`src/rtl/ram18k_arb_pkg.sv`:
```
// Shared constants, FSM state type and parity helpers for ram18k_port_arbiter.
package ram18k_arb_pkg;

  localparam int unsigned WORDS      = 1024;
  localparam int unsigned WADDR_W    = 10;
  localparam int unsigned DATA_W     = 16;
  localparam int unsigned PAR_W      = 2;
  localparam int unsigned RAM_ADDR_W = 14;
  localparam int unsigned ADDR_SHIFT = 4;

  typedef enum logic [0:0] {
    StClear,
    StRun
  } arb_state_e;

  // Even parity of one byte (XOR of its bits).
  function automatic logic byte_parity(input logic [7:0] b);
    return ^b;
  endfunction

  // Per-byte parity of a data word, bit i covers byte i.
  function automatic logic [PAR_W-1:0] word_parity(input logic [DATA_W-1:0] d);
    return {byte_parity(d[15:8]), byte_parity(d[7:0])};
  endfunction

endpackage

```
`src/rtl/rr_arbiter.sv`:
```
// Combinational round-robin pick: first eligible index at or after ptr_i, wrapping.
module rr_arbiter #(
  parameter int unsigned NumReq = 4,
  localparam int unsigned IdxW  = $clog2(NumReq)
) (
  input  logic [NumReq-1:0] eligible_i,
  input  logic [IdxW-1:0]   ptr_i,
  output logic [NumReq-1:0] onehot_o,
  output logic [IdxW-1:0]   idx_o,
  output logic              valid_o
);

  // Scan from the pointer and keep only the first eligible hit.
  always_comb begin
    int unsigned cand;
    onehot_o = '0;
    idx_o    = '0;
    valid_o  = 1'b0;
    cand     = 0;
    for (int unsigned off = 0; off < NumReq; off++) begin
      cand = (32'(ptr_i) + off) % NumReq;
      if (!valid_o && eligible_i[cand]) begin
        valid_o        = 1'b1;
        idx_o          = IdxW'(cand);
        onehot_o[cand] = 1'b1;
      end
    end
  end

endmodule

```
`src/rtl/ram18k_port_arbiter.sv`:
```
// Round-robin sharing of one x18 RAM18K port among NUM_REQ requesters, with an
// optional zero-fill of all words after reset.
// Optional build macro RAM18K_ARB_PARITY_EN: generate write parity from data and
// flag read parity errors on PERR; otherwise WPARITY passes through, PERR = 0.
module ram18k_port_arbiter
  import ram18k_arb_pkg::*;
#(
  parameter int unsigned NUM_REQ        = 4,
  parameter bit          CLEAR_ON_RESET = 1'b1
) (
  input  logic                        CLK,
  input  logic                        RESET_N,
  input  logic [NUM_REQ-1:0]          REQ,
  input  logic [NUM_REQ-1:0]          WE,
  input  logic [NUM_REQ*WADDR_W-1:0]  ADDR,
  input  logic [NUM_REQ*DATA_W-1:0]   WDATA,
  input  logic [NUM_REQ*PAR_W-1:0]    WPARITY,
  input  logic [NUM_REQ*2-1:0]        BE,
  output logic [NUM_REQ-1:0]          GNT,
  output logic [NUM_REQ-1:0]          RVALID,
  output logic [DATA_W-1:0]           RDATA,
  output logic [PAR_W-1:0]            RPARITY,
  output logic                        PERR,
  output logic                        INIT_DONE,
  output logic                        RAM_WEN,
  output logic                        RAM_REN,
  output logic [1:0]                  RAM_BE,
  output logic [RAM_ADDR_W-1:0]       RAM_ADDR,
  output logic [DATA_W-1:0]           RAM_WDATA,
  output logic [PAR_W-1:0]            RAM_WPARITY,
  input  logic [DATA_W-1:0]           RAM_RDATA,
  input  logic [PAR_W-1:0]            RAM_RPARITY
);

  localparam int unsigned IdxW = $clog2(NUM_REQ);

  arb_state_e             state_q, state_d;
  logic [WADDR_W-1:0]     clr_cnt_q, clr_cnt_d;
  logic                   init_done_q, init_done_d;
  logic [IdxW-1:0]        ptr_q, ptr_d;
  logic [NUM_REQ-1:0]     gnt_q, gnt_d;
  logic [NUM_REQ-1:0]     rvalid_q, rvalid_d;
  logic                   wen_q, wen_d, ren_q, ren_d;
  logic [1:0]             be_q, be_d;
  logic [RAM_ADDR_W-1:0]  addr_q, addr_d;
  logic [DATA_W-1:0]      wdata_q, wdata_d;
  logic [PAR_W-1:0]       wpar_q, wpar_d;

  logic [NUM_REQ-1:0]     arb_onehot;
  logic [IdxW-1:0]        arb_idx;
  logic                   arb_valid;
  logic [DATA_W-1:0]      win_wdata;
  logic [PAR_W-1:0]       win_wpar;

  // The requester granted this cycle still holds REQ; mask it out.
  rr_arbiter #(
    .NumReq (NUM_REQ)
  ) u_rr_arbiter (
    .eligible_i (REQ & ~gnt_q),
    .ptr_i      (ptr_q),
    .onehot_o   (arb_onehot),
    .idx_o      (arb_idx),
    .valid_o    (arb_valid)
  );

  assign win_wdata = WDATA[arb_idx*DATA_W +: DATA_W];

`ifdef RAM18K_ARB_PARITY_EN
  logic unused_wparity;
  assign unused_wparity = ^WPARITY;
  assign win_wpar = word_parity(win_wdata);
  // RAM data only exists in the RVALID cycle, so the check is qualified there.
  assign PERR = (|rvalid_q) && (RAM_RPARITY != word_parity(RAM_RDATA));
`else
  assign win_wpar = WPARITY[arb_idx*PAR_W +: PAR_W];
  assign PERR     = 1'b0;
`endif

  // Next-state: clear sequencing, arbitration and RAM command selection.
  always_comb begin
    state_d     = state_q;
    clr_cnt_d   = clr_cnt_q;
    init_done_d = init_done_q;
    ptr_d       = ptr_q;
    gnt_d       = '0;
    wen_d       = 1'b0;
    ren_d       = 1'b0;
    be_d        = be_q;
    addr_d      = addr_q;
    wdata_d     = wdata_q;
    wpar_d      = wpar_q;
    rvalid_d    = ren_q ? gnt_q : '0;
    unique case (state_q)
      StClear: begin
        // Leave once the last word's write has been presented to the RAM.
        if (wen_q && addr_q[RAM_ADDR_W-1:ADDR_SHIFT] == WADDR_W'(WORDS - 1)) begin
          state_d     = StRun;
          init_done_d = 1'b1;
        end else begin
          wen_d     = 1'b1;
          be_d      = 2'b11;
          addr_d    = {clr_cnt_q, {ADDR_SHIFT{1'b0}}};
          wdata_d   = '0;
          wpar_d    = '0;
          clr_cnt_d = clr_cnt_q + 1'b1;
        end
      end
      StRun: begin
        if (arb_valid) begin
          gnt_d   = arb_onehot;
          wen_d   = WE[arb_idx];
          ren_d   = ~WE[arb_idx];
          be_d    = BE[arb_idx*2 +: 2];
          addr_d  = {ADDR[arb_idx*WADDR_W +: WADDR_W], {ADDR_SHIFT{1'b0}}};
          wdata_d = win_wdata;
          wpar_d  = win_wpar;
          ptr_d   = (arb_idx == IdxW'(NUM_REQ - 1)) ? '0 : arb_idx + 1'b1;
        end
      end
    endcase
  end

  // State and registered outputs; reset drops any read in flight.
  always_ff @(posedge CLK or negedge RESET_N) begin
    if (!RESET_N) begin
      state_q     <= CLEAR_ON_RESET ? StClear : StRun;
      clr_cnt_q   <= '0;
      init_done_q <= !CLEAR_ON_RESET;
      ptr_q       <= '0;
      gnt_q       <= '0;
      rvalid_q    <= '0;
      wen_q       <= 1'b0;
      ren_q       <= 1'b0;
      be_q        <= '0;
      addr_q      <= '0;
      wdata_q     <= '0;
      wpar_q      <= '0;
    end else begin
      state_q     <= state_d;
      clr_cnt_q   <= clr_cnt_d;
      init_done_q <= init_done_d;
      ptr_q       <= ptr_d;
      gnt_q       <= gnt_d;
      rvalid_q    <= rvalid_d;
      wen_q       <= wen_d;
      ren_q       <= ren_d;
      be_q        <= be_d;
      addr_q      <= addr_d;
      wdata_q     <= wdata_d;
      wpar_q      <= wpar_d;
    end
  end

  assign GNT         = gnt_q;
  assign RVALID      = rvalid_q;
  assign RDATA       = RAM_RDATA;
  assign RPARITY     = RAM_RPARITY;
  assign INIT_DONE   = init_done_q;
  assign RAM_WEN     = wen_q;
  assign RAM_REN     = ren_q;
  assign RAM_BE      = be_q;
  assign RAM_ADDR    = addr_q;
  assign RAM_WDATA   = wdata_q;
  assign RAM_WPARITY = wpar_q;

endmodule

```
`config.mk`:
```
export PLATFORM = ihp-sg13g2
export DESIGN_NAME = ram18k_port_arbiter
export DESIGN_NICKNAME = d
export VERILOG_FILES = /design/src/rtl/ram18k_arb_pkg.sv /design/src/rtl/rr_arbiter.sv /design/src/rtl/ram18k_port_arbiter.sv
export SDC_FILE = /design/constraint.sdc
export NUM_CORES = 1
export LEC_CHECK = 0
export BUFFER_PORTS_ARGS = -buffer_cell sg13g2_buf_2
export CAP_MARGIN = 20
export CORE_ASPECT_RATIO = 1.25
export CORE_MARGIN = 30
export CORE_UTILIZATION = 50
export CTS_CLUSTER_DIAMETER = 150
export DETAILED_ROUTE_END_ITERATION = 16
export PLACE_DENSITY_LB_ADDON = 0.05
export SLEW_MARGIN = 20
export SYNTH_ARGS = -nofsm -noshare
export SYNTH_HDL_FRONTEND = slang
export SYNTH_SLANG_ARGS = --single-unit
```
`constraint.sdc`:
```
create_clock -name CLK -period 3.65 [get_ports CLK]
set_input_delay 0.1825 -clock CLK [delete_from_list [all_inputs] [get_ports CLK]]
set_output_delay 0.1825 -clock CLK [all_outputs]
set_load 0.005 [all_outputs]
```
Yosys cells after proc, flatten, opt, wreduce, memory -nomap -nowiden
Index checks and enable logic that the tools add are counted.
{"block": "totals", "romBits": 0, "in_bits": 148, "latch_bits": 0, "out_inout_bits": 64, "wordCells": 111, "register_bits": 58, "ramBits": 0, "mem_count": 0}
{"block": "classes", "div": 0, "reduce_logical": 15, "n_shift": 4, "add_sub_neg": 5, "multipliers": 1, "bitwise": 8, "magnitude_cmp": 9, "mux": 53, "n_eq_ne": 4}
{"op": "64-bit by 7-bit variable part select with 16-bit output", "n": 1}
{"op": "40-bit by 7-bit variable part select with 10-bit output", "n": 1}
{"op": "16-bit 2-to-1 mux", "n": 2}
{"op": "16-bit one-hot mux with 2 select lines", "n": 1}
{"op": "14-bit 2-to-1 mux", "n": 2}
{"op": "4-bit 2-to-1 mux", "n": 7}
{"op": "14-bit one-hot mux with 2 select lines", "n": 1}
{"op": "1-bit 2-to-1 mux", "n": 19}
{"op": "2-bit 2-to-1 mux", "n": 9}
{"op": "8-bit by 4-bit variable part select with 2-bit output", "n": 2}
{"op": "2-bit by 3-bit < comparator with 1-bit output, second input constant", "n": 5}
{"op": "4-bit bitwise OR", "n": 3}
{"op": "10-bit by 1-bit adder with 10-bit output, second input constant", "n": 1}
{"op": "1-bit binary-select mux with 2-bit select", "n": 5}
{"op": "10-bit equality test, second input constant", "n": 1}
{"op": "1-bit demux with 2-bit select", "n": 4}
{"op": "2-bit by 1-bit >= comparator with 1-bit output, second input constant", "n": 4}
{"op": "1-bit logical AND", "n": 8}
{"op": "2-bit one-hot mux with 2 select lines", "n": 2}
{"op": "2-bit AND reduction", "n": 4}
{"op": "2-bit by 3-bit multiplier with 5-bit output, second input constant", "n": 1}
{"op": "2-bit by 1-bit adder with 2-bit output, second input constant", "n": 2}
{"op": "2-bit adder, second input constant", "n": 2}
{"op": "4-bit AND", "n": 1}
{"op": "7 further kinds", "n": 11}

Depth between registers and ports, before layout
Gate-level depths: netlist (run 1).
{"block": "depth", "word_depth": 19, "mapped_depth": 9, "mapped_depth_nobuf": 7}

Modules after synthesis
A second synthesis (run 1) with hierarchy kept.
{"block": "hier_totals", "cells_unflattened": 316, "hier_area_um2": 5915.6}
{"module": "ram18k_port_arbiter", "area_per_inst_um2": 5612.6, "n_inst": 1, "cells_each": 285, "seq_area_each_um2": 2645.4}
{"module": "rr_arbiter", "area_per_inst_um2": 303.0, "n_inst": 1, "cells_each": 31, "seq_area_each_um2": 0.0}

Worst setup path before layout (run 1)
OpenSTA, ideal clock, no wires.
{"block": "synth_path", "path_kind": "input to register", "startpoint": "input REQ[3]", "endpoint": "register wdata_q[10] (netlist: RAM_WDATA[10])", "setup_ps": 120, "t_required_ps": 3530, "path_stages": 8, "t_arrival_ps": 1178, "slack_ps": 2351, "path_cell_list": "nor2b_1 > o21ai_1 > a221oi_1 > buf_4 > buf_2 > mux2_1 > a22oi_1 > nand2_1"}
{"block": "synth_between", "elab_chain_cells": 16, "elab_cells_between_ends": 28, "classes_between": "eq/ne (1); shift (1); mux (18); bitwise (1); reduce/logical (7)"}
{"element": "from (decl)", "line": "ram18k_port_arbiter.sv:13", "rtl": "input logic [NUM_REQ-1:0] REQ,"}
{"element": "4-bit AND *", "line": "ram18k_port_arbiter.sv:59", "rtl": ".eligible_i (REQ & ~gnt_q),"}
{"element": "1-bit binary-select mux with 2-bit select", "line": "rr_arbiter.sv:22", "rtl": "if (!valid_o && eligible_i[cand]) begin"}
{"element": "1-bit 2-to-1 mux (implied by the code)", "line": "rr_arbiter.sv:22"}
{"element": "1-bit 2-to-1 mux", "line": "rr_arbiter.sv:22"}
{"element": "1-bit zero test", "line": "rr_arbiter.sv:22"}
{"element": "1-bit logical AND", "line": "rr_arbiter.sv:22"}
{"element": "1-bit 2-to-1 mux", "line": "rr_arbiter.sv:22"}
{"element": "1-bit zero test", "line": "rr_arbiter.sv:22"}
{"element": "1-bit logical AND", "line": "rr_arbiter.sv:22"}
{"element": "1-bit 2-to-1 mux", "line": "rr_arbiter.sv:22"}
{"element": "1-bit zero test", "line": "rr_arbiter.sv:22"}
{"element": "1-bit logical AND", "line": "rr_arbiter.sv:22"}
{"element": "2-bit 2-to-1 mux", "line": "rr_arbiter.sv:22"}
{"element": "64-bit by 7-bit variable part select with 16-bit output", "line": "ram18k_port_arbiter.sv:66", "rtl": "assign win_wdata = WDATA[arb_idx*DATA_W +: DATA_W];"}
{"element": "16-bit 2-to-1 mux", "line": "ram18k_port_arbiter.sv:109", "rtl": "if (arb_valid) begin"}
{"element": "16-bit one-hot mux with 2 select lines", "line": "ram18k_port_arbiter.sv:93", "rtl": "unique case (state_q)"}
{"element": "to (signal assigned)", "line": "ram18k_port_arbiter.sv:149", "rtl": "wdata_q <= wdata_d;"}
{"element": "to (decl)", "line": "ram18k_port_arbiter.sv:46", "rtl": "logic [DATA_W-1:0] wdata_q, wdata_d;"}
Every way passes the cells marked *; elsewhere a longest branch is shown, timed or not. The select of a mux whose other input is x is not followed.
A chain may end at the register's enable or synchronous reset.

Final worst setup path (run 1)
{"block": "layout_path", "startpoint": "register gnt_q[0] (netlist: GNT[0])", "endpoint": "register addr_q[9] (netlist: RAM_ADDR[9])"}
{"block": "layout_between", "elab_chain_cells": 18, "elab_cells_between_ends": 30, "classes_between": "mul (1); eq/ne (1); shift (1); mux (18); bitwise (2); reduce/logical (7)"}
{"element": "from (decl)", "line": "ram18k_port_arbiter.sv:41", "rtl": "logic [NUM_REQ-1:0] gnt_q, gnt_d;"}
{"element": "from (signal assigned)", "line": "ram18k_port_arbiter.sv:143", "rtl": "gnt_q <= gnt_d;"}
{"element": "4-bit NOT *", "line": "ram18k_port_arbiter.sv:59"}
{"element": "4-bit AND *", "line": "ram18k_port_arbiter.sv:59"}
{"element": "1-bit binary-select mux with 2-bit select", "line": "rr_arbiter.sv:22"}
{"element": "1-bit 2-to-1 mux (implied by the code)", "line": "rr_arbiter.sv:22"}
{"element": "1-bit 2-to-1 mux", "line": "rr_arbiter.sv:22"}
{"element": "1-bit zero test", "line": "rr_arbiter.sv:22"}
{"element": "1-bit logical AND", "line": "rr_arbiter.sv:22"}
{"element": "1-bit 2-to-1 mux", "line": "rr_arbiter.sv:22"}
{"element": "[... 2 more ...]"}
{"element": "1-bit 2-to-1 mux", "line": "rr_arbiter.sv:22"}
{"element": "1-bit zero test", "line": "rr_arbiter.sv:22"}
{"element": "1-bit logical AND", "line": "rr_arbiter.sv:22"}
{"element": "2-bit 2-to-1 mux", "line": "rr_arbiter.sv:22"}
{"element": "2-bit by 3-bit multiplier with 5-bit output", "line": "ram18k_port_arbiter.sv:114", "rtl": "addr_d = {ADDR[arb_idx*WADDR_W +: WADDR_W], {ADDR_SHIFT{1'b0}}};"}
{"element": "40-bit by 7-bit variable part select with 10-bit output", "line": "ram18k_port_arbiter.sv:114"}
{"element": "14-bit 2-to-1 mux", "line": "ram18k_port_arbiter.sv:109"}
{"element": "14-bit one-hot mux with 2 select lines", "line": "ram18k_port_arbiter.sv:93"}
{"element": "to (signal assigned)", "line": "ram18k_port_arbiter.sv:148", "rtl": "addr_q <= addr_d;"}
{"element": "to (decl)", "line": "ram18k_port_arbiter.sv:45", "rtl": "logic [RAM_ADDR_W-1:0] addr_q, addr_d;"}
Marks and branches as above.

==> results of run 1 <==
[registers in the layout (all words and copies together), names as in the netlist]
| register | cells |
|---|---|
| RAM_BE | 2 |
| ptr_q | 2 |
| RAM_REN | 1 |
| RVALID | 4 |
| GNT | 4 |
| state_q | 1 |
| INIT_DONE | 1 |
| RAM_WEN | 1 |
| RAM_WDATA | 16 |
| clr_cnt_q | 10 |
| RAM_WPARITY | 2 |
| RAM_ADDR | 10 |
[cell usage after synthesis, drive strengths merged]
cell	instances
nand3	4
nand4	3
or2	1
and3	1
nand2b	6
a22oi	29
dfrbpq	54
nor2b	11
nor4	2
nand3b	2
xnor2	9
mux4	1
xor2	1
nor2	10
and2	7
buf	41
mux2	61
a221oi	7
a21oi	7
nor3	13
a21o	1
tielo	1
nand2	51
inv	18
o21ai	9
[cell type report]
type	count	area (µm²)
clock buffers	9	131
repair buffers	203	1780
inverters	18	98.0
flip-flops and latches	54	2650
tie cells	5	36.3
clock inverters	2	10.9
fillers	640	4350
multi-input cells	236	2790
[metrics by stage]
step | util, % | hold WS, ns | power [mW] | worst slack [ns]
2_1_floorplan | - | 0.261 | 1.07 | 2.35
3_3_place_gp | 62.1 | 0.270 | 1.16 | 1.73
3_5_place_dp | 62.1 | 0.275 | 1.17 | 1.71
4_1_cts | 63.3 | 0.159 | 1.39 | 1.75
5_1_grt | 63.3 | 0.150 | 1.43 | 1.61
6_report | 63.3 | 0.168 | 1.38 | 1.77
[power breakdown]
group          switching (mW)  internal [mW]  total (mW)
Clock                   0.129         0.0927       0.222
Combinational           0.106          0.142       0.248
Sequential             0.0315          0.878       0.909
[layer usage]
layer / wire length (µm) / GRT usage (%) / vias to the layer above
Metal5: 0 / 0 / -
Metal4: 256 / 0.125 / 0
Metal3: 7590 / 12.7 / 37
Metal2: 9190 / 19.5 / 1362
Metal1: - / - / 1594
[worst max-delay path by stage]
stage	from	endpoint	slack (ns)
floorplan	REQ[3]	RAM_WDATA[10]	2.35
global placement	REQ[3]	RAM_WDATA[4]	1.73
detailed placement	REQ[3]	RAM_ADDR[9]	1.71
CTS	GNT[0]	RAM_ADDR[9]	1.75
global route	GNT[0]	RAM_ADDR[9]	1.61
finish	GNT[0]	RAM_ADDR[9]	1.77
[cells by family (layout without fill, tap and decap cells)]
logic type,Yosys count,count (layout),synth area share (%)
flip-flops,54,54,43.9
XOR/XNOR,10,10,2.41
AND/OR/NAND/NOR,111,111,15.3
buffers and inverters,59,232,9.61
other,1,5,0.121
AO/OA/AOI/OAI,53,53,9.53
multiplexers,62,62,19.0
==> run metrics, run 1 <==
non-filler instance count after layout=around 530; die width=158 µm; data required time of the worst path=about 3.8 ns; final global-route overflow total=0; number of global-route vias before repair=between 3,000 and 4,000; buffer count from post-CTS setup fixing=0; final setup skew=about 0.0064 ns; share of layout cells above drive strength 1=34.7%; Chip Height=around 180 µm; number of placed instances with taps included=between 500 and 600; placement-stage cell area=about 7400 µm²; standard-cell rows=32; top post-synthesis cells by area=dfrbpq_1 44%, mux2_1 18%, nand2_1 6.1%; initial antenna violation count=0; router iterations before antenna repair=4; ratio of total power to cell area=about 180 nW/µm²; startpoint of the worst register-to-register path=GNT[0]; number of cells on the critical path=8; number of vias after detailed routing=about 3,000; initial standard-cell utilization of the core=between 50% and 60%; clock latency on the worst-skew pair=0.24 ns; buffer depth of the longest clock path=2; final critical-path share of the clock period=between 50% and 60%; most area-hungry cell type in the Yosys netlist=dfrbpq_1; number of max-fanout violations in the final report=0; total count of hold-check failures in the final report=0; number of buffers added by the clock tree synthesis step=9; setup slack of the most critical reg-to-reg path=approximately 1.8 ns; R2R cell count=8; Synth Instances=350; path type of the worst min-delay path=input port to asynchronous set/reset pin; Crit path top cell by count=a221oi_1; setup repair after global routing missed its margin=false; Fmax=531 MHz; CP Data Arrival Time=2.01 ns; global-route wire length before repair=about 24,000 µm; I/O pin total=212; commonest non-fill, non-tap cell in the layout=buf_2; number of well taps=0; status=finished clean; clock root buffer=buf_4; Buffers on Ports=170; post-detailed-route via-to-cell ratio=roughly 5.7; number of hold buffers added after cts=0; #FFs+latches synth=54; clock period minus worst slack=1.88 ns; Resized cells post-CTS=0; H-tree level count=3; warning count from the yosys run=1; global-route total usage across every layer=around 8%; max-slew violation count=0; cells along the critical path=nand2b_1 > o21ai_1 > a221oi_1 > buf_2 > buf_1 > mux2_2 > a221oi_1 > nand2_1; WL/cell=around 32 µm; post-detailed-routing wire length=17,000 µm; count of antenna-violating nets left after detailed routing=0; relative slew slack=81.7%; Final HPWL DP=about 15,000 µm; global placement routability congestion=around 0.6; final-report setup violation count=0; commonest non-fill, non-tap cells in the layout=171 x buf_2, 60 x mux2_1, 54 x dfrbpq_1; kind of launch point of the worst setup path=flip-flop; cell family contributing the most delay on the critical path=compound AO/OA/AOI/OAI gates; residual DRC count=0; number of nets at the end of the flow=between 600 and 700; number of violations reported at the end of detailed-routing iteration 0=around 170; maximum number of pins on one net before global-route repair=9; end of the worst register-to-register path=RAM_ADDR[9]; area growth from synthesis to layout=24.5%; Die ar.=28,900 µm²; worst slew pin tran=~0.46 ns; Clock Pin Slew Worst Setup and Hold Paths=around 0.05 ns; Inserted Diodes=0; endpoint kind of the worst setup timing path=flip-flop; Avg Cell Area, Syn=around 17 µm²; placeable core region=between 10,000 and 15,000 µm²; Max-Cap Viols=0; cell with the biggest individual delay on the critical path=a221oi_1; top cell type's share of synthesized area=a little over two fifths; maximum vdd ir drop=0.00200 V; CTS tree=built; sequential share of the synthesized area=roughly 44%; total non-filler cell area in the finished layout=about 7500 µm²; Slowest Stage Delay on Critical Path=about 0.40 ns; startpoint-to-endpoint class of the critical path=flip-flop to flip-flop; WP buf/inv=2; area of the mapped netlist=~6000 µm²; static leakage=312 nW; top fanout value on the critical path=7; number of distinct standard cells referenced by the synthesized netlist=31; number of clock sinks seen by CTS=between 50 and 60; summed negative setup slack over all endpoints=0 ns
No activity file was read; power rests on OpenSTA's default activity.
==> run 2: changes to the inputs <==
- ABC_AREA: default -> 1
- CORE_UTILIZATION: 50 -> 44
- clock period: 3.65 -> 1.6 ns (I/O delays scaled with it)
==> run metrics, run 2 <==
data required time of the worst path=1.72 ns (-2.05 ns); summed negative setup slack over all endpoints=0 ns (unchanged); global placement routability congestion=0.595 (-0.25%); max-slew violation count=0 (unchanged); minimum setup slack in the final design=0.00151 ns (-1.76 ns); number of hold buffers added after cts=0 (unchanged); global-route total usage across every layer=7.95% (+0.024 points); #FFs+latches synth=54 (unchanged); endpoint kind of the worst setup timing path=flip-flop; total count of hold-check failures in the final report=0 (unchanged); Final Util=60.0% (-3.3 points); Chip Height=200 µm (+9.2%); residual DRC count=0 (unchanged); top fanout value on the critical path=8 (+1); most area-hungry cell type in the Yosys netlist=dfrbpq_1; clock period minus worst slack=1.60 ns (-0.286 ns); buffer depth of the longest clock path=2 (unchanged); most instantiated cells after synthesis=146 x nand2_1, 77 x nand3_1, 55 x inv_1; number of clock sinks seen by CTS=54 (unchanged); CP Data Arrival Time=1.71 ns (-0.30 ns); number of well taps=0 (unchanged); Die ar.=34,300 µm² (+19%); WL/cell=26.3 µm (-19%); total non-filler cell area in the finished layout=9090 µm² (+21%); top cell type's share of synthesized area=38.6% (-5.4 points); area of the mapped netlist=6860 µm² (+14%); static leakage=426 nW (+36%); initial standard-cell utilization of the core=45.2% (-5.6 points); setup repair after global routing missed its margin=true; standard-cell rows=36 (+13%); Avg Cell Area, Syn=12.4 µm² (-28%); share of layout cells above drive strength 1=32.8% (-2.0 points); number of global-route vias before repair=4,274 (+30%); ratio of total power to cell area=478 nW/µm² (+160%); area growth from synthesis to layout=32.5%; final critical-path share of the clock period=99.9% (+48 points); number of distinct standard cells referenced by the synthesized netlist=24 (-23%); Clock Pin Slew Worst Setup and Hold Paths=0.06 ns (about the same); R2R cell count=15 (+7); number of buffers added by the clock tree synthesis step=9 (unchanged); number of placed instances with taps included=747 (+45%); I/O pin total=212 (unchanged); Final Hold Slack=0.0813 ns (-0.0865 ns); H-tree level count=3 (unchanged); Fmax=626 MHz (+18%); commonest non-fill, non-tap cell in the layout=buf_2; final setup skew=0.0109 ns (+0.00447 ns); router iterations before antenna repair=4 (unchanged); number of violations reported at the end of detailed-routing iteration 0=208 (+20%); placement-stage cell area=8460 µm² (+15%); startpoint-to-endpoint class of the critical path=flip-flop to flip-flop; Inserted Diodes=0 (unchanged); most common cell in the netlist=nand2_1; die width=172 µm (+8.5%); sum of internal, switching and leakage power=4.35 mW (+220%); number of nets at the end of the flow=923 (+37%); Buffers on Ports=170 (unchanged); path type of the worst min-delay path=input port to asynchronous set/reset pin; Synth Instances=555 (+59%); clock root buffer=buf_4; post-detailed-routing wire length=20,400 µm (+20%); worst slew pin tran=0.233 ns (-0.226 ns); warning count from the yosys run=1 (unchanged); final global-route overflow total=0 (unchanged); sequential share of the synthesized area=38.6% (-5.4 points); flip-flop count of the largest register after layout=16 (unchanged); predominant post-synthesis flop cell=dfrbpq_1; Final HPWL DP=17,300 µm (+19%); status=finished clean; setup slack after placement=-0.120 ns (-1.83 ns); final-report setup violation count=0 (unchanged); CTS tree=built; commonest non-fill, non-tap cells in the layout=186 x buf_2, 136 x nand2_1, 77 x nand3_1; clock latency on the worst-skew pair=0.24 ns (about the same); top post-synthesis cells by area=dfrbpq_1 39%, nand2_1 15%, nand3_1 10%; placeable core region=15,200 µm² (+28%); maximum vdd ir drop=0.00849 V (+320%); global-route wire length before repair=29,600 µm (+21%); maximum number of pins on one net before global-route repair=9 (unchanged); relative slew slack=90.7% (+9.0 points); number of max-fanout violations in the final report=0 (unchanged); initial antenna violation count=0 (unchanged); number of inserted filler cells in the final layout=901 (+41%); non-filler instance count after layout=775 (+47%); number of vias after detailed routing=4,168 (+39%); kind of launch point of the worst setup path=flip-flop; Max-Cap Viols=0 (unchanged); count of antenna-violating nets left after detailed routing=0 (unchanged); post-detailed-route via-to-cell ratio=5.38 (-5.3%)
[run 2: changes by cell type after synthesis, sizes merged, moves of 25 or more]
cell / previous run / this run
a21oi: 7 / 34
a22oi: 29 / 1
inv: 18 / 58
mux2: 61 / 0
nand2: 51 / 152
nand3: 4 / 77
o21ai: 9 / 34
[run 2: path summary, 6_finish.rpt]
check | from | to | slack [ns]
max | ptr_q[0] | RAM_ADDR[7] | 0.002
min | RESET_N | clr_cnt_q[5] | 0.08
max reg2reg | ptr_q[0] | RAM_ADDR[7] | 0.002
min reg2reg | GNT[1] | RVALID[1] | 0.28
max in group asynchronous | RESET_N | RAM_ADDR[7] | 1.04
min in group CLK | WDATA[50] | RAM_WDATA[2] | 0.09
[run 2: report_power, final]
part	internal, mW	switching, mW
sequential	2.06	0.103
combinational	0.832	0.841
clock	0.212	0.298
total	3.10	1.24
[run 2: per-layer routing]
layer	part of all wire, %	routed length [µm]	vias up	GRT usage, %
Metal5	0	0	-	0
Metal4	1.7	353	0	0.131
Metal3	45	9210	75	12.9
Metal2	53	10800	1872	19.4
Metal1	-	-	2221	-
[run 2: logic make-up after synthesis]
family	after synthesis	share of synthesized area, %
buffers and inverters	113	13.4
XOR/XNOR	10	2.12
other	1	0.106
AND/OR/NAND/NOR	308	36.6
AO/OA/AOI/OAI	69	9.16
flip-flops	54	38.6
[run 2: worst max-delay path, cell delays in order (launching register included)]
cell,delay [ns]
dfrbpq_2,0.22
buf_2,0.09
inv_4,0.04
nand3_1,0.13
nand3_1,0.08
nand2_2,0.07
nand2_2,0.06
nand3_1,0.12
nand2_2,0.11
buf_4,0.14
buf_2,0.13
nand2_1,0.06
o21ai_1,0.05
nand2_1,0.06
nor2b_1,0.08
nor2_1,0.05
[run 2: cell type report]
class / instances / area, µm² / area share, %
tie cells: 5 / 36.3 / 0.399
multi-input cells: 387 / 3370 / 37.1
flip-flops and latches: 54 / 2650 / 29.1
clock buffers: 9 / 131 / 1.44
repair buffers: 260 / 2560 / 28.2
inverters: 58 / 328 / 3.61
clock inverters: 2 / 10.9 / 0.120
[run 2: what timing repair did]
item	CTS	global route
resized for setup	12	56
setup buffers	5	13
endpoints found under the hold margin	0	0
setup endpoints to repair	26	35
pin swaps	3	16
==> run 3: changes to the inputs <==
- ABC_AREA: 1 -> 0
- CORE_UTILIZATION: 44 -> 42
- HOLD_SLACK_MARGIN: default -> 0.08
==> run metrics, run 3 (synthesis results as in run 1) <==
number of buffers added by the clock tree synthesis step=9 (unchanged); crit path to=RAM_WDATA[1]; path type of the worst min-delay path=input port to flip-flop; WL/cell=31.5 µm (+20%); top fanout value on the critical path=8 (unchanged); number of nets at the end of the flow=686 (-26%); post-detailed-route via-to-cell ratio=5.66 (+5.2%); count of antenna-violating nets left after detailed routing=0 (unchanged); router iterations before antenna repair=5 (+1); Critical Path Source=REQ[2]; fraction of power consumed by combinational cells=18.8% (-20 points); flip-flop count of the largest register after layout=16 (unchanged); static leakage=443 nW (+4.1%); share of total power in the clock network=15.7% (+4.0 points); R2R cell count=8 (-7); Final Util=54.7% (-5.2 points); clock period minus worst slack=1.44 ns (-0.159 ns); residual DRC count=0 (unchanged); final global-route overflow total=0 (unchanged); CP Data Arrival Time=1.57 ns (-0.14 ns); number of violations reported at the end of detailed-routing iteration 0=123 (-41%); cell with the biggest individual delay on the critical path=dlygate4sd3_1; total non-filler cell area in the finished layout=7720 µm² (-15%); buffer depth of the longest clock path=2 (unchanged); Chip Height=194 µm (-2.9%); CTS tree=built; startpoint-to-endpoint class of the critical path=input port to flip-flop; final setup skew=0.00438 ns (-0.00653 ns); status=finished clean; Inserted Diodes=0 (unchanged); maximum vdd ir drop=0.00419 V (-51%); endpoint kind of the worst setup timing path=flip-flop; switching share of total power=18.9% (-9.7 points); setup slack after placement=0.153 ns (+0.272 ns); data required time of the worst path=1.73 ns (about the same); die width=167 µm (-2.7%); share of layout cells above drive strength 1=36.8% (+4.0 points); number of well taps=0 (unchanged); commonest non-fill, non-tap cells in the layout=176 x buf_2, 60 x mux2_1, 54 x dfrbpq_1; placeable core region=14,100 µm² (-7.0%); kind of launch point of the worst setup path=input port; Final HPWL DP=14,800 µm (-15%); number of clock sinks seen by CTS=54 (unchanged); P_int=2.56 mW (-18%); total net switching power=596 µW (-52%); power share of the sequential group=65.5% (+16 points); post-detailed-routing wire length=17,000 µm (-17%); end of the worst register-to-register path=RAM_WDATA[1]; minimum setup slack in the final design=0.160 ns (+0.159 ns); Buffers on Ports=170 (unchanged); final critical-path share of the clock period=90.0% (-9.9 points); startpoint of the worst register-to-register path=GNT[0]; maximum number of pins on one net before global-route repair=9 (unchanged); Die ar.=32,400 µm² (-5.4%); global-route total usage across every layer=7.06% (-0.89 points); number of vias after detailed routing=3,045 (-27%); Hold Path Stages=3; relative slew slack=88.5% (-2.2 points); Slowest Stage Delay on Critical Path=0.36 ns (+0.14 ns); standard-cell rows=35 (-2.8%); ratio of total power to cell area=409 nW/µm² (-14%); max-slew violation count=0 (unchanged); global placement routability congestion=0.612 (+2.9%); placement-stage cell area=7540 µm² (-11%); area growth from synthesis to layout=28.1%; initial antenna violation count=0 (unchanged); buffer count from post-CTS setup fixing=0 (-5); clock root buffer=buf_4; global-route wire length before repair=24,700 µm (-17%); number of max-fanout violations in the final report=0 (unchanged); I/O pin total=212 (unchanged); number of global-route vias before repair=3,394 (-21%); Fmax=695 MHz (+11%); summed negative setup slack over all endpoints=0 ns (unchanged); total count of hold-check failures in the final report=0 (unchanged); worst slew pin tran=0.289 ns (+0.0560 ns); setup slack of the most critical reg-to-reg path=0.16 ns (+0.16 ns); number of inserted filler cells in the final layout=825 (-8.4%); cells along the critical path=dlygate4sd3_1 > buf_2 > nand2b_1 > o21ai_1 > a221oi_1 > buf_4 > buf_1 > mux2_1 > a22oi_1 > nand2_1; Clock Pin Slew Worst Setup and Hold Paths=0.05 ns (about the same); final-report setup violation count=0 (unchanged); commonest non-fill, non-tap cell in the layout=buf_2; Max-Cap Viols=0 (unchanged); H-tree level count=3 (unchanged); clock latency on the worst-skew pair=0.23 ns (about the same); setup repair after global routing missed its margin=false; initial standard-cell utilization of the core=42.7% (-2.5 points)
-- run 3: critical path: cells and delay by family --
kind,cells,cell delay [ns]
AOI/OAI and AO/OA,3,0.33
muxes,1,0.21
buffers and inverters,4,0.82
and+or+nand+nor,2,0.13
-- run 3: final cells by class --
type / count / area, µm² / area share [%]
sequential: 54 / 2650 / 34.3
clock buffer: 9 / 131 / 1.69
tie: 5 / 36.3 / 0.470
timing repair buffer: 214 / 2000 / 25.9
inverter: 18 / 98.0 / 1.27
multi-input combinational: 236 / 2790 / 36.2
clock inverter: 2 / 10.9 / 0.141
-- run 3: per-stage QoR --
stage	hold WS [ns]	std cells	total power [mW]
floorplan	0.177	354	2.44
global placement	0.160	525	2.68
detailed placement	0.160	525	2.69
CTS	0.0832	537	3.18
global route	0.102	538	3.30
finish	0.0962	538	3.16
-- run 3: how the worst min path moves through the flow --
| stage | start | to | slack (ns) |
|---|---|---|---|
| 6_report | REQ[1] | GNT[1] | 0.1 |
| 5_1_grt | REQ[1] | GNT[1] | 0.10 |
| 4_1_cts | RESET_N | RAM_WDATA[12] | 0.08 |
| 3_5_place_dp | RAM_RDATA[10] | RDATA[10] | 0.16 |
| 3_3_place_gp | RAM_RDATA[10] | RDATA[10] | 0.16 |
| 2_1_floorplan | RESET_N | GNT[0] | 0.18 |
-- run 3: what timing repair did --
action,in CTS,in global routing
setup endpoints to repair,0,1
hold endpoints to repair,1,5
gates resized for setup,0,1
hold buffers,1,1
-- run 3: layer usage --
layer	global-route usage [%]	vias to the layer above	wire (µm)
Metal2	17.5	1369	8910
Metal4	0.0707	0	305
Metal5	0	-	0
Metal3	11.4	59	7730
Metal1	-	1617	-
-- run 3: power groups by stage --
stage / combinational, mW / clock [mW] / sequential, mW
CTS: 0.595 / 0.518 / 2.07
finish: 0.592 / 0.495 / 2.07
global placement: 0.586 / 0 / 2.10
floorplan: 0.358 / 0 / 2.08
detailed placement: 0.589 / 0 / 2.10
global route: 0.649 / 0.567 / 2.08
